## config.mk

```make
export PLATFORM = ihp-sg13g2
export DESIGN_NAME = mem_load_ctrl
export DESIGN_NICKNAME = d
export VERILOG_FILES = /design/src/rtl/mem_load_pkg.sv /design/src/rtl/rst_release_timer.sv /design/src/rtl/mem_load_ctrl.sv
export SDC_FILE = /design/constraint.sdc
export NUM_CORES = 1
export LEC_CHECK = 0
export ABC_AREA = 1
export BUFFER_PORTS_ARGS = -buffer_cell sg13g2_buf_2
export CAP_MARGIN = 20
export CELL_PAD_IN_SITES_DETAIL_PLACEMENT = 1
export CELL_PAD_IN_SITES_GLOBAL_PLACEMENT = 1
export CORE_UTILIZATION = 40
export CTS_CLUSTER_DIAMETER = 80
export DETAILED_ROUTE_END_ITERATION = 7
export GPL_TIMING_DRIVEN = 0
export PLACE_DENSITY_LB_ADDON = 0.15
export SLEW_MARGIN = 40
export SYNTH_ARGS = -nofsm -noshare
export SYNTH_HDL_FRONTEND = slang
export SYNTH_SLANG_ARGS = --single-unit
```

## constraint.sdc

```tcl
create_clock -name clk_i -period 6.7 [get_ports clk_i]
set_input_delay 0.335 -clock clk_i [delete_from_list [all_inputs] [get_ports clk_i]]
set_output_delay 0.335 -clock clk_i [all_outputs]
set_load 0.05 [all_outputs]
```

## src/rtl/mem_load_pkg.sv

```systemverilog
// Shared types and constants for the boot-time memory loader.
package mem_load_pkg;

    typedef enum logic [2:0] {
        ST_HOLD  = 3'd0,
        ST_LOAD  = 3'd1,
        ST_DRAIN = 3'd2,
        ST_REL   = 3'd3,
        ST_RUN   = 3'd4
    } state_e;

    localparam logic [2:0]  FUNCT3_SW   = 3'b010;
    localparam logic        REGION_IMEM = 1'b0;
    localparam logic        REGION_DMEM = 1'b1;
    localparam int unsigned TMR_W       = 8;

endpackage

```

## src/rtl/rst_release_timer.sv

```systemverilog
// Down-counter that times how long the CPU stays in reset after a load.
module rst_release_timer
    import mem_load_pkg::*;
(
    input  logic             clk_i,
    input  logic             rst_ni,
    input  logic             load_i,
    input  logic [TMR_W-1:0] load_val_i,
    input  logic             tick_i,
    output logic             zero_o
);

    logic [TMR_W-1:0] cnt_q;

    always_ff @(posedge clk_i or negedge rst_ni) begin
        if (!rst_ni) begin
            cnt_q <= '0;
        end else if (load_i) begin
            cnt_q <= load_val_i;
        end else if (tick_i && (cnt_q != '0)) begin
            cnt_q <= cnt_q - TMR_W'(1);
        end
    end

    assign zero_o = (cnt_q == '0);

endmodule

```

## src/rtl/mem_load_ctrl.sv

```systemverilog
// Boot loader: holds the CPU in reset, writes a handshaked word stream into
// instruction/data memory, then releases the CPU and passes its data port through.
module mem_load_ctrl
    import mem_load_pkg::*;
#(
    parameter int unsigned XLEN           = 32,
    parameter int unsigned IMEM_WORDS     = 64,
    parameter int unsigned DMEM_WORDS     = 64,
    parameter int unsigned AUTO_INC       = 1,
    parameter int unsigned RELEASE_CYCLES = 4,
    parameter int unsigned CNT_W          = 16
) (
    input  logic             clk_i,
    input  logic             rst_ni,
    input  logic             ext_start_i,
    input  logic             ext_valid_i,
    output logic             ext_ready_o,
    input  logic             ext_region_i,
    input  logic [XLEN-1:0]  ext_addr_i,
    input  logic [XLEN-1:0]  ext_data_i,
    input  logic             ext_done_i,
    output logic             cpu_reset_o,
    input  logic             cpu_memwrite_i,
    input  logic [XLEN-1:0]  cpu_adr_i,
    input  logic [XLEN-1:0]  cpu_wdata_i,
    input  logic [2:0]       cpu_funct3_i,
    output logic             imem_we_o,
    output logic [XLEN-1:0]  imem_adr_o,
    output logic [XLEN-1:0]  imem_wdata_o,
    output logic             dmem_we_o,
    output logic [XLEN-1:0]  dmem_adr_o,
    output logic [XLEN-1:0]  dmem_wdata_o,
    output logic [2:0]       dmem_funct3_o,
    output logic [CNT_W-1:0] word_cnt_o,
    output logic             load_err_o,
    output logic             busy_o
);

    localparam int unsigned      PTR_W   = XLEN - 2;
    localparam logic [CNT_W-1:0] CNT_MAX = '1;

    state_e            state_q, state_d;
    logic [PTR_W-1:0]  ptr_q, ptr_d;
    logic [CNT_W-1:0]  cnt_q, cnt_d;
    logic              err_q, err_d;
    logic              imem_we_q, imem_we_d;
    logic              dmem_we_q, dmem_we_d;
    logic [XLEN-1:0]   wr_adr_q, wr_adr_d;
    logic [XLEN-1:0]   wr_data_q, wr_data_d;
    logic              cpu_reset_q, cpu_reset_d;
    logic              ready_q, ready_d;
    logic              busy_q, busy_d;

    logic              beat;
    logic [XLEN-1:0]   beat_addr;
    logic              in_range;
    logic              tmr_load, tmr_tick, tmr_zero;
    logic              run;

    assign beat      = ready_q && ext_valid_i;
    assign beat_addr = (AUTO_INC != 0) ? XLEN'(ptr_q) : ext_addr_i;
    assign in_range  = (ext_region_i == REGION_DMEM) ? (beat_addr < XLEN'(DMEM_WORDS))
                                                     : (beat_addr < XLEN'(IMEM_WORDS));

    rst_release_timer u_timer (
        .clk_i      (clk_i),
        .rst_ni     (rst_ni),
        .load_i     (tmr_load),
        .load_val_i (TMR_W'(RELEASE_CYCLES)),
        .tick_i     (tmr_tick),
        .zero_o     (tmr_zero)
    );

    // Next-state and next-register logic
    always_comb begin
        state_d   = state_q;
        ptr_d     = ptr_q;
        cnt_d     = cnt_q;
        err_d     = err_q;
        imem_we_d = 1'b0;
        dmem_we_d = 1'b0;
        wr_adr_d  = wr_adr_q;
        wr_data_d = wr_data_q;
        tmr_load  = 1'b0;
        tmr_tick  = 1'b0;

        case (state_q)
            ST_HOLD, ST_RUN: begin
                if (ext_start_i) begin
                    state_d = ST_LOAD;
                    ptr_d   = PTR_W'(ext_addr_i);
                    cnt_d   = '0;
                    err_d   = 1'b0;
                end
            end
            ST_LOAD: begin
                if (beat) begin
                    if (in_range) begin
                        imem_we_d = (ext_region_i == REGION_IMEM);
                        dmem_we_d = (ext_region_i == REGION_DMEM);
                        wr_adr_d  = {beat_addr[PTR_W-1:0], 2'b00};
                        wr_data_d = ext_data_i;
                        cnt_d     = (cnt_q == CNT_MAX) ? cnt_q : cnt_q + CNT_W'(1);
                    end else begin
                        err_d = 1'b1;
                    end
                    if (AUTO_INC != 0) begin
                        ptr_d = ptr_q + PTR_W'(1);
                    end
                end
                // A restart reloads the pointer after the beat has used the old one
                if (ext_start_i) begin
                    ptr_d = PTR_W'(ext_addr_i);
                end else if (ext_done_i) begin
                    state_d = ST_DRAIN;
                end
            end
            ST_DRAIN: begin
                state_d  = ST_REL;
                tmr_load = 1'b1;
            end
            ST_REL: begin
                if (ext_start_i) begin
                    state_d = ST_LOAD;
                    ptr_d   = PTR_W'(ext_addr_i);
                    cnt_d   = '0;
                    err_d   = 1'b0;
                end else if (tmr_zero) begin
                    state_d = ST_RUN;
                end else begin
                    tmr_tick = 1'b1;
                end
            end
            default: state_d = ST_HOLD;
        endcase

        cpu_reset_d = (state_d != ST_RUN);
        ready_d     = (state_d == ST_LOAD);
        busy_d      = (state_d == ST_LOAD) || (state_d == ST_DRAIN);
    end

    always_ff @(posedge clk_i or negedge rst_ni) begin
        if (!rst_ni) begin
            state_q     <= ST_HOLD;
            ptr_q       <= '0;
            cnt_q       <= '0;
            err_q       <= 1'b0;
            imem_we_q   <= 1'b0;
            dmem_we_q   <= 1'b0;
            wr_adr_q    <= '0;
            wr_data_q   <= '0;
            cpu_reset_q <= 1'b1;
            ready_q     <= 1'b0;
            busy_q      <= 1'b0;
        end else begin
            state_q     <= state_d;
            ptr_q       <= ptr_d;
            cnt_q       <= cnt_d;
            err_q       <= err_d;
            imem_we_q   <= imem_we_d;
            dmem_we_q   <= dmem_we_d;
            wr_adr_q    <= wr_adr_d;
            wr_data_q   <= wr_data_d;
            cpu_reset_q <= cpu_reset_d;
            ready_q     <= ready_d;
            busy_q      <= busy_d;
        end
    end

    // Once the CPU runs, its data port reaches memory with zero latency
    assign run           = (state_q == ST_RUN);
    assign dmem_we_o     = run ? cpu_memwrite_i : dmem_we_q;
    assign dmem_adr_o    = run ? cpu_adr_i      : wr_adr_q;
    assign dmem_wdata_o  = run ? cpu_wdata_i    : wr_data_q;
    assign dmem_funct3_o = run ? cpu_funct3_i   : FUNCT3_SW;

    assign imem_we_o     = imem_we_q;
    assign imem_adr_o    = wr_adr_q;
    assign imem_wdata_o  = wr_data_q;
    assign ext_ready_o   = ready_q;
    assign cpu_reset_o   = cpu_reset_q;
    assign busy_o        = busy_q;
    assign word_cnt_o    = cnt_q;
    assign load_err_o    = err_q;

endmodule

```

**After elaboration in Yosys (flattened, before gate mapping)**

Index checks and enable logic that the tools add are counted.

- Register bits: 125
- Bits of input ports: 138
- Output and inout port bits: 153
- Word-level logic and storage cells: 80

- Add/sub/neg operators: 3
- Order comparisons: 1
- Eq/ne operators: 14
- Multiplexer cells: 35
- Bitwise logic cells: 1
- Reductions and logical operators: 14

Operators by type and width:

| cell | number |
|---|---|
| $mux 30 | 3 |
| $mux 16 | 4 |
| $mux 32 | 2 |
| $pmux 30 s2 | 1 |
| $pmux 16 s2 | 1 |
| $add 30x1->30 const B | 1 |
| $lt 30x7->1 const B | 1 |
| $mux 3 | 6 |
| $add 16x1->16 const B | 1 |
| $eq 16x16->1 const B | 1 |
| $mux 8 | 2 |
| $mux 1 | 14 |
| $pmux 3 s4 | 1 |
| $eq 3x2->1 const B | 3 |
| $logic_not 8->1 | 1 |
| $ne 2x2->1 const B | 4 |
| $reduce_bool 8->1 | 1 |
| $sub 8x1->8 const B | 1 |
| $eq 3x1->1 const B | 2 |
| $ne 3x3->1 const B | 2 |
| $reduce_and 3->1 | 2 |
| $reduce_and 5->1 | 1 |
| $reduce_and 4->1 | 1 |
| $reduce_bool 2->1 | 2 |
| other kinds (9) | 10 |

**Logic depth before layout (Yosys ltp)**

Gate-level depths: netlist of the first run.

- Depth after elaboration: 7
- Depth in mapped cells: 23
- Mapped depth without buffers: 23

**By module**

From an unflattened synthesis of the first run, not the netlist that was laid out.

- Cells, all modules: 724
- Area, all modules: 11815.1 um2

Modules (own cells, without submodules):

| module | instances | cells each | area an instance (um2) |
|---|---|---|---|
| mem_load_ctrl | 1 | 649 | 10864.3 |
| rst_release_timer | 1 | 75 | 950.7 |

**Least setup slack after synthesis of the first run**

No wires, ideal clock.

- Kind: reg2reg
- Start: register cnt_q[0] (netlist: word_cnt_o[0])
- End: register cnt_q[14] (netlist: word_cnt_o[14])
- Arrival time: 2.121 ns
- Data required time: 6.569 ns
- Slack: 4.448 ns
- Stages on the path, launching flop included: 24
- Path buffers: 0
- Clock period less this slack: 2.252 ns
- Cell sequence: dfrbpq_1 > inv_1 > nor3_1 > inv_1 > nor2_1 > inv_1 > nor2_1 > nand2_1 > nor2_1 > nand2_1 > nor2_1 > nand2_1 > nor2_1 > nand2_1 > nor2_1 > nand2_1 > nor2_1 > nand2_1 > nand3_1 > nand2_2 > inv_2 > a21oi_1 > nand2b_1 > o21ai_1

- Cells in the longest elaborated chain, start to end: 5
- Elaborated cells between the ends (all ways): 8
- Classes of those cells: add/sub: 1; eq/ne: 2; mux: 4; reduce/logical: 1

RTL lines:

| what | RTL line | text |
|---|---|---|
| from (decl) | mem_load_ctrl.sv:44 | `logic [CNT_W-1:0] cnt_q, cnt_d;` |
| from (signal assigned) | mem_load_ctrl.sv:158 | `cnt_q <= cnt_d;` |
| $add 16x1->16 | mem_load_ctrl.sv:103 | `cnt_d = (cnt_q == CNT_MAX) ? cnt_q : cnt_q + CNT_W'(1);` |
| $mux 16 | mem_load_ctrl.sv:103 |  |
| $mux 16 | mem_load_ctrl.sv:98 | `if (in_range) begin` |
| $mux 16 | mem_load_ctrl.sv:97 | `if (beat) begin` |
| $pmux 16 s2 | mem_load_ctrl.sv:87 | `case (state_q)` |

Several ways; a longest one is shown, not always the timed one. The select of a mux whose other input is x is not followed.
A chain may end at the register's enable or synchronous reset.

**Final worst setup path of the first run**

- Start: register ptr_q[1]
- End: register ptr_q[26]

- Cells in the longest elaborated chain, start to end: 4

RTL lines:

| what | RTL line | text |
|---|---|---|
| from (decl) | mem_load_ctrl.sv:43 | `logic [PTR_W-1:0] ptr_q, ptr_d;` |
| from (signal assigned) | mem_load_ctrl.sv:157 | `ptr_q <= ptr_d;` |
| $add 30x1->30 | mem_load_ctrl.sv:108 | `ptr_d = ptr_q + PTR_W'(1);` |
| $mux 30 | mem_load_ctrl.sv:97 |  |
| $mux 30 | mem_load_ctrl.sv:112 | `if (ext_start_i) begin` |
| $pmux 30 s2 | mem_load_ctrl.sv:87 |  |

Every way passes these cells. The select of a mux whose other input is x is not followed.

==> flow_summary.json, run 1 <==
{
  "grt-ovfl-total": 0,
  "netSwitchingPower_uw": 723.0,
  "syn_inst": 704,
  "dieArea_um2": 41970,
  "synth_common_cells": "dfrbpq_1, inv_1, nor2_1, mux2_1, a21oi_1",
  "wirelength_um": 35020,
  "synth_most_common_cell": "dfrbpq_1",
  "drv_fanout": 1,
  "antenna_found_initial": 0,
  "wl_metal3_um": 17840,
  "core_area_um2": 28180,
  "peakVddDrop_v": 0.002865,
  "route.metal4.wl_um": 246,
  "finalCriticalPeriod_ns": 2.702,
  "grtUsageTotal_pct": 10.95,
  "hold_depth": 2,
  "place_congestion": 0.5328,
  "cp_top_family": "simple AND/OR/NAND/NOR gates",
  "ys_ff_latch": 125,
  "vias_per_cell": 5.654,
  "switching_share_pct": 25.76,
  "drv_cap": 0,
  "pin_count": 291,
  "taps": 0,
  "htree_levels": 5,
  "max_clock_freq_mhz": 370.1,
  "vias": 6186,
  "nets": 1231,
  "cts_setup_buffers": 0,
  "synth_flop_cell": "dfrbpq_1",
  "p_comb_share_pct": 20.2,
  "critPathRequiredTime_ns": 6.95,
  "finalHoldViolations": 0,
  "min_from": "ext_region_i",
  "slowest_delay_ns": 0.31,
  "hold_path.class": "input port to register",
  "antenna_cells": 0,
  "ant_nets": 0,
  "drc_errors": 0,
  "drt_iter0_drc": 274,
  "syn_to_final_growth_pct": 38.90,
  "place_hpwl_um": 28030,
  "postCtsResizedCells": 0,
  "grt_max_degree": 17,
  "cts.root.buffer_cell": "buf_8",
  "path_class": "register to register",
  "cellPowerDensity_nw_per_um2": 175.1,
  "rsz0062_at_grt": "false",
  "rrSetupSlack_ns": 4.00,
  "p_leak_nw": 765.4,
  "die_w_um": 204.9,
  "ys_warn_count": 1,
  "status": "complete, but fails checks",
  "yosysTopAreaCell": "dfrbpq_1",
  "post_dp_cell_area_um2": 14510,
  "finalSetupViolCount": 0,
  "tightest_slew_ns": 0.3152,
  "syn-cell-area_um2": 11540,
  "power.share.clock_pct": 35.5,
  "clk_pin_slew_ns": 0.02,
  "crit_path_cell_trace": "nand2_2 > nor3_2 > nand4_1 > nor3_2 > nand4_1 > nor3_2 > nand4_1 > nor3_2 > nand3_1 > nor2_2 > nand2_2 > xnor2_1 > o21ai_1 > nand2_1",
  "pwr-share-seq_pct": 44.2,
  "hold_end": "imem_we_o$_DFF_PN0_",
  "cp_max_fo": 4,
  "cts_tree": "done",
  "clockBufferDepth": 3,
  "endpoint_kind": "register",
  "wl_metal2_um": 16900,
  "reg2reg_to": "ptr_q[26]$_DFFE_PN0P_",
  "synth_cell_types": 28,
  "synth_top_area_share_pct": 53.05,
  "cts_sinks": 125,
  "violations": "max-fanout violations",
  "fp.dieH_um": 204.9,
  "drv_slew": 0,
  "grt_pass1_wl_um": 51140,
  "drive_above_1_share_pct": 31.99,
  "stdcell_area_um2": 16030,
  "grt_pass1_vias": 6843,
  "period_share_pct": 40.33,
  "clk_latency_ns": 0.37,
  "crit_arrival_ns": 2.95,
  "hold_buffers": 0,
  "syn_avg_cell_area_um2": 16.40,
  "start_util_pct": 40.96,
  "power_mw": 2.807,
  "start_kind": "register",
  "core.rowCount": 44,
  "port_buffers": 285,
  "slew_headroom_pct": 87.43,
  "slowest_stage": "nand4_1",
  "setup-tns-final_ns": 0,
  "fin_skew_ns": 0.006218,
  "ys_seq_area_share_pct": 53.05,
  "r2r-start": "ptr_q[1]$_DFFE_PN0P_",
  "synth_area_leaders": "dfrbpq_1, mux2_1, nor2_1",
  "reg2regPathDepth": 14,
  "internal_power_mw": 2.084,
  "dr.pass1.iters": 4,
  "path_common_cell": "nor3_2",
  "numCtsBuffers": 49,
  "wl_per_cell_um": 32.01,
  "cp.buffers_inverters": 0
}
[placed cells by master (no fill, tap or decap), drive strengths merged]
master | synthesis | final
buf | 37 | 423
dfrbpq | 125 | 125
inv | 94 | 97
nor2 | 89 | 89
mux2 | 71 | 71
a21oi | 68 | 68
o21ai | 63 | 63
nand2 | 62 | 62
nand3 | 15 | 15
nand2b | 14 | 14
nor3 | 14 | 14
a21o | 10 | 10
xnor2 | 10 | 10
nand4 | 8 | 8
a22oi | 8 | 8
nor4 | 6 | 6
nor2b | 6 | 6
tielo | 1 | 2
and3 | 1 | 1
and2 | 1 | 1
or2 | 1 | 1
[stage by stage]
stage	utilization, %	hold WS (ns)	worst slack (ns)	std cells
2_1_floorplan	-	0.2543	4.448	705
3_5_place_dp	51.50	0.2734	4.033	1042
6_report	56.90	0.08890	3.998	1094
5_1_grt	56.90	0.06779	3.718	1094
3_3_place_gp	50.16	0.2667	4.072	990
4_1_cts	56.90	0.06685	4.024	1094
[kinds of logic (layout without fill, tap and decap cells)]
logic type,Yosys count,in the layout,share of synthesized area (%)
flip-flops,125,125,53.05
AO/OA/AOI/OAI,149,149,12.15
other,1,2,0.06287
XOR/XNOR,10,10,1.257
AND/OR/NAND/NOR,217,217,15.42
multiplexers,71,71,11.16
buffers and inverters,131,520,6.901
[cell type report]
type,count,area (µm²)
Clock buffer,49,1504
Tie cell,2,14.52
Timing Repair Buffer,337,2963
Fill cell,1923,12150
Buffer,37,277.6
Inverter,94,518.9
Clock inverter,3,16.33
Multi-Input combinational cell,447,4616
Sequential cell,125,6124
[power groups by stage]
stage               registers [mW]  logic (mW)  clock network (mW)
floorplan                     1.26       0.339                   0
global placement              1.25       0.525                   0
detailed placement            1.25       0.565                   0
CTS                           1.24       0.570                1.00
global route                  1.25       0.633                1.04
finish                        1.24       0.568               0.997
[sequential cells by signal (all words and copies together), names as in the netlist]
signal / count
busy_o: 1
cpu_reset_o: 1
dmem_we_q: 1
ext_ready_o: 1
imem_adr_o: 30
imem_wdata_o: 32
imem_we_o: 1
load_err_o: 1
ptr_q: 30
state_q: 3
u_timer.cnt_q: 8
word_cnt_o: 16
[worst reg2reg max path, stage delays in order, from the launching register on]
cell and delay, ns:
dfrbpq_1 0.18, nand2_2 0.08, nor3_2 0.12, nand4_1 0.25, nor3_2 0.19, nand4_1 0.30, nor3_2 0.20, nand4_1 0.31
nor3_2 0.19, nand3_1 0.24, nor2_2 0.19, nand2_2 0.07, xnor2_1 0.10, o21ai_1 0.10, nand2_1 0.06
[per-layer routing]
layer   up-vias  part of all wire (%)  global-route usage [%]
Metal3       54                    51                   19.68
Metal1     3192                     -                       -
Metal2     2938                    48                   24.41
Metal5        -                 0.063                       0
Metal4        2                  0.70                 0.07420
[worst max-delay path by stage]
stage	start	endpoint	slack (ns)	cells after the start
finish	ptr_q[1]$_DFFE_PN0P_	ptr_q[26]$_DFFE_PN0P_	4.00	14
global route	ptr_q[1]$_DFFE_PN0P_	ptr_q[26]$_DFFE_PN0P_	3.72	14
CTS	ptr_q[1]$_DFFE_PN0P_	ptr_q[26]$_DFFE_PN0P_	4.02	14
detailed placement	ptr_q[1]$_DFFE_PN0P_	ptr_q[26]$_DFFE_PN0P_	4.03	14
global placement	ptr_q[1]$_DFFE_PN0P_	ptr_q[26]$_DFFE_PN0P_	4.07	14
floorplan	word_cnt_o[0]$_DFFE_PN0P_	word_cnt_o[14]$_DFFE_PN0P_	4.45	23
Note: power is estimated with default switching activity, not from simulation.
==> run 2: changes to the inputs <==
--- a/config.mk
+++ b/config.mk
@@ -10,7 +10,7 @@
 export CAP_MARGIN = 20
 export CELL_PAD_IN_SITES_DETAIL_PLACEMENT = 1
 export CELL_PAD_IN_SITES_GLOBAL_PLACEMENT = 1
-export CORE_UTILIZATION = 40
+export CORE_UTILIZATION = 34
 export CTS_CLUSTER_DIAMETER = 80
 export DETAILED_ROUTE_END_ITERATION = 7
 export GPL_TIMING_DRIVEN = 0
==> constraint.sdc (replaced) <==
create_clock -name clk_i -period 2.3 [get_ports clk_i]
set_input_delay 0.115 -clock clk_i [delete_from_list [all_inputs] [get_ports clk_i]]
set_output_delay 0.115 -clock clk_i [all_outputs]
set_load 0.05 [all_outputs]
==> run 2 against run 1 <==
  * First-iteration DRC count down 11%
  * Via count up 5.3%
  * Clock power rose to 2.9 times the previous value
  * The flow still finishes with violations (max-fanout violations)
  * Sequential power rose to 2.9 times the previous value
==> flow_summary.json, run 2 (synthesized netlist as in run 1, its figures left out) <==
{
  "fin_skew_ns": 0.01290,
  "antenna_cells": 0,
  "wl_metal3_um": 18340,
  "clk_latency_ns": 0.37,
  "path_class": "register to register",
  "max_clock_freq_mhz": 459.9,
  "critPathRequiredTime_ns": 2.54,
  "reg2regPathDepth": 22,
  "peakVddDrop_v": 0.01070,
  "ant_nets": 0,
  "crit_arrival_ns": 2.41,
  "place_congestion": 0.5224,
  "route.metal4.wl_um": 632,
  "finalHoldViolations": 0,
  "start_util_pct": 34.61,
  "hold_depth": 5,
  "cellPowerDensity_nw_per_um2": 484.0,
  "cts_sinks": 125,
  "wl_metal2_um": 17570,
  "grt_pass1_vias": 7130,
  "fp.dieH_um": 219.3,
  "min_from": "ext_addr_i[26]",
  "power_mw": 8.299,
  "port_buffers": 285,
  "violations": "max-fanout violations",
  "period_share_pct": 94.53,
  "vias_per_cell": 5.557,
  "wl_per_cell_um": 31.18,
  "pin_count": 291,
  "grt_pass1_wl_um": 53550,
  "grt_max_degree": 17,
  "rrSetupSlack_ns": 0.13,
  "largest_reg_flops": 32,
  "antenna_found_initial": 0,
  "setup-tns-final_ns": 0,
  "htree_levels": 5,
  "vias": 6513,
  "slew_headroom_pct": 87.36,
  "cp_max_fo": 5,
  "finalCriticalPeriod_ns": 2.174,
  "die_w_um": 219.3,
  "grt-ovfl-total": 0,
  "nets": 1309,
  "crit_path_cell_trace": "inv_2 > nor3_2 > inv_1 > nor2_1 > inv_1 > nor2_2 > nand2_2 > nor2_2 > nand2_2 > nor2_2 > nand2_2 > nor2_2 > nand2_2 > nor2_2 > nand2_2 > nor2_2 > nand2_1 > nand3_1 > nand2_2 > buf_1 > nand2_1 > o21ai_1",
  "drv_cap": 0,
  "tightest_slew_ns": 0.3169,
  "status": "complete, but fails checks",
  "numCtsBuffers": 49,
  "seqCellArea_um2": 6124,
  "hold_end": "ptr_q[26]$_DFFE_PN0P_",
  "r2r-start": "word_cnt_o[0]$_DFFE_PN0P_",
  "multi_input_area_um2": 4670,
  "dr.pass1.iters": 4,
  "taps": 0,
  "clk_pin_slew_ns": 0.02,
  "slowest_stage": "dfrbpq_1",
  "final_common_cell": "buf_2",
  "syn_to_final_growth_pct": 48.54,
  "hold_ws_ns": 0.01679,
  "cts.root.buffer_cell": "buf_8",
  "cts_tree": "done",
  "clockBufferDepth": 3,
  "finalSetupViolCount": 0,
  "start_kind": "register",
  "place_hpwl_um": 28300,
  "post-route-util_pct": 51.40,
  "p_leak_nw": 1037,
  "core.rowCount": 48,
  "hold_path.class": "input port to register",
  "dieArea_um2": 48070,
  "fillCellCount": 2271,
  "drv_slew": 0,
  "grtUsageTotal_pct": 9.848,
  "drt_iter0_drc": 244,
  "drive_above_1_share_pct": 31.74,
  "slowest_delay_ns": 0.20,
  "final_cell_mix": "buf_2, dfrbpq_1, buf_1",
  "drv_fanout": 1,
  "drc_errors": 0,
  "core_area_um2": 33360,
  "reg2reg_to": "word_cnt_o[12]$_DFFE_PN0P_",
  "wirelength_um": 36550,
  "endpoint_kind": "register"
}
-- run 2: stage by stage --
step	std cells	setup slack (ns)	instance area [µm²]
CTS	1155	0.01793	16960
detailed placement	1044	-0.4883	14530
finish	1172	0.1258	17150
global placement	990	-0.4000	14140
global route	1172	-0.09291	17150
floorplan	705	0.04807	11550
-- run 2: power breakdown --
part	total, mW	switching, mW	internal [mW]
Sequential	3.63	0.191	3.44
Combinational	1.78	1.11	0.663
Clock	2.89	0.829	2.06
Total	8.30	2.13	6.16
-- run 2: area by class of cell --
cell class	count	area share, %
flip-flops and latches	125	35.71
multi-input cells	447	27.24
clock buffers	49	8.772
tie cells	2	0.08466
plain buffers	37	1.714
clock inverters	3	0.09524
inverters	94	3.058
repair buffers	415	23.32
-- run 2: timing repair --
action,4_1_cts,5_1_grt
setup endpoints to repair,30,30
hold buffers,50,0
pin swaps,7,17
setup buffers,9,17
endpoints found under the hold margin,52,0
gates resized for setup,8,16
-- run 2: how the worst max path moves through the flow --
stage / cells after the start / end / slack, ns / start
floorplan: 23 / word_cnt_o[14]$_DFFE_PN0P_ / 0.05 / word_cnt_o[0]$_DFFE_PN0P_
global placement: 14 / ptr_q[26]$_DFFE_PN0P_ / -0.40 / ptr_q[1]$_DFFE_PN0P_
detailed placement: 14 / ptr_q[26]$_DFFE_PN0P_ / -0.49 / ptr_q[1]$_DFFE_PN0P_
CTS: 17 / ptr_q[29]$_DFFE_PN0P_ / 0.02 / ptr_q[1]$_DFFE_PN0P_
global route: 22 / word_cnt_o[6]$_DFFE_PN0P_ / -0.09 / word_cnt_o[0]$_DFFE_PN0P_
finish: 22 / word_cnt_o[12]$_DFFE_PN0P_ / 0.13 / word_cnt_o[0]$_DFFE_PN0P_
-- run 2: metal layers --
metal | GRT usage, % | share of wire (%)
Metal5 | 0 | 0
Metal4 | 0.1556 | 1.7
Metal3 | 17.54 | 50
Metal2 | 22.08 | 48
-- run 2: worst max-delay path, delay by kind of cell, from the launching register on --
kind,cells,cell delay [ns]
flops,1,0.20
compound gates,1,0.10
simple gates,17,1.45
buf+inv,4,0.30
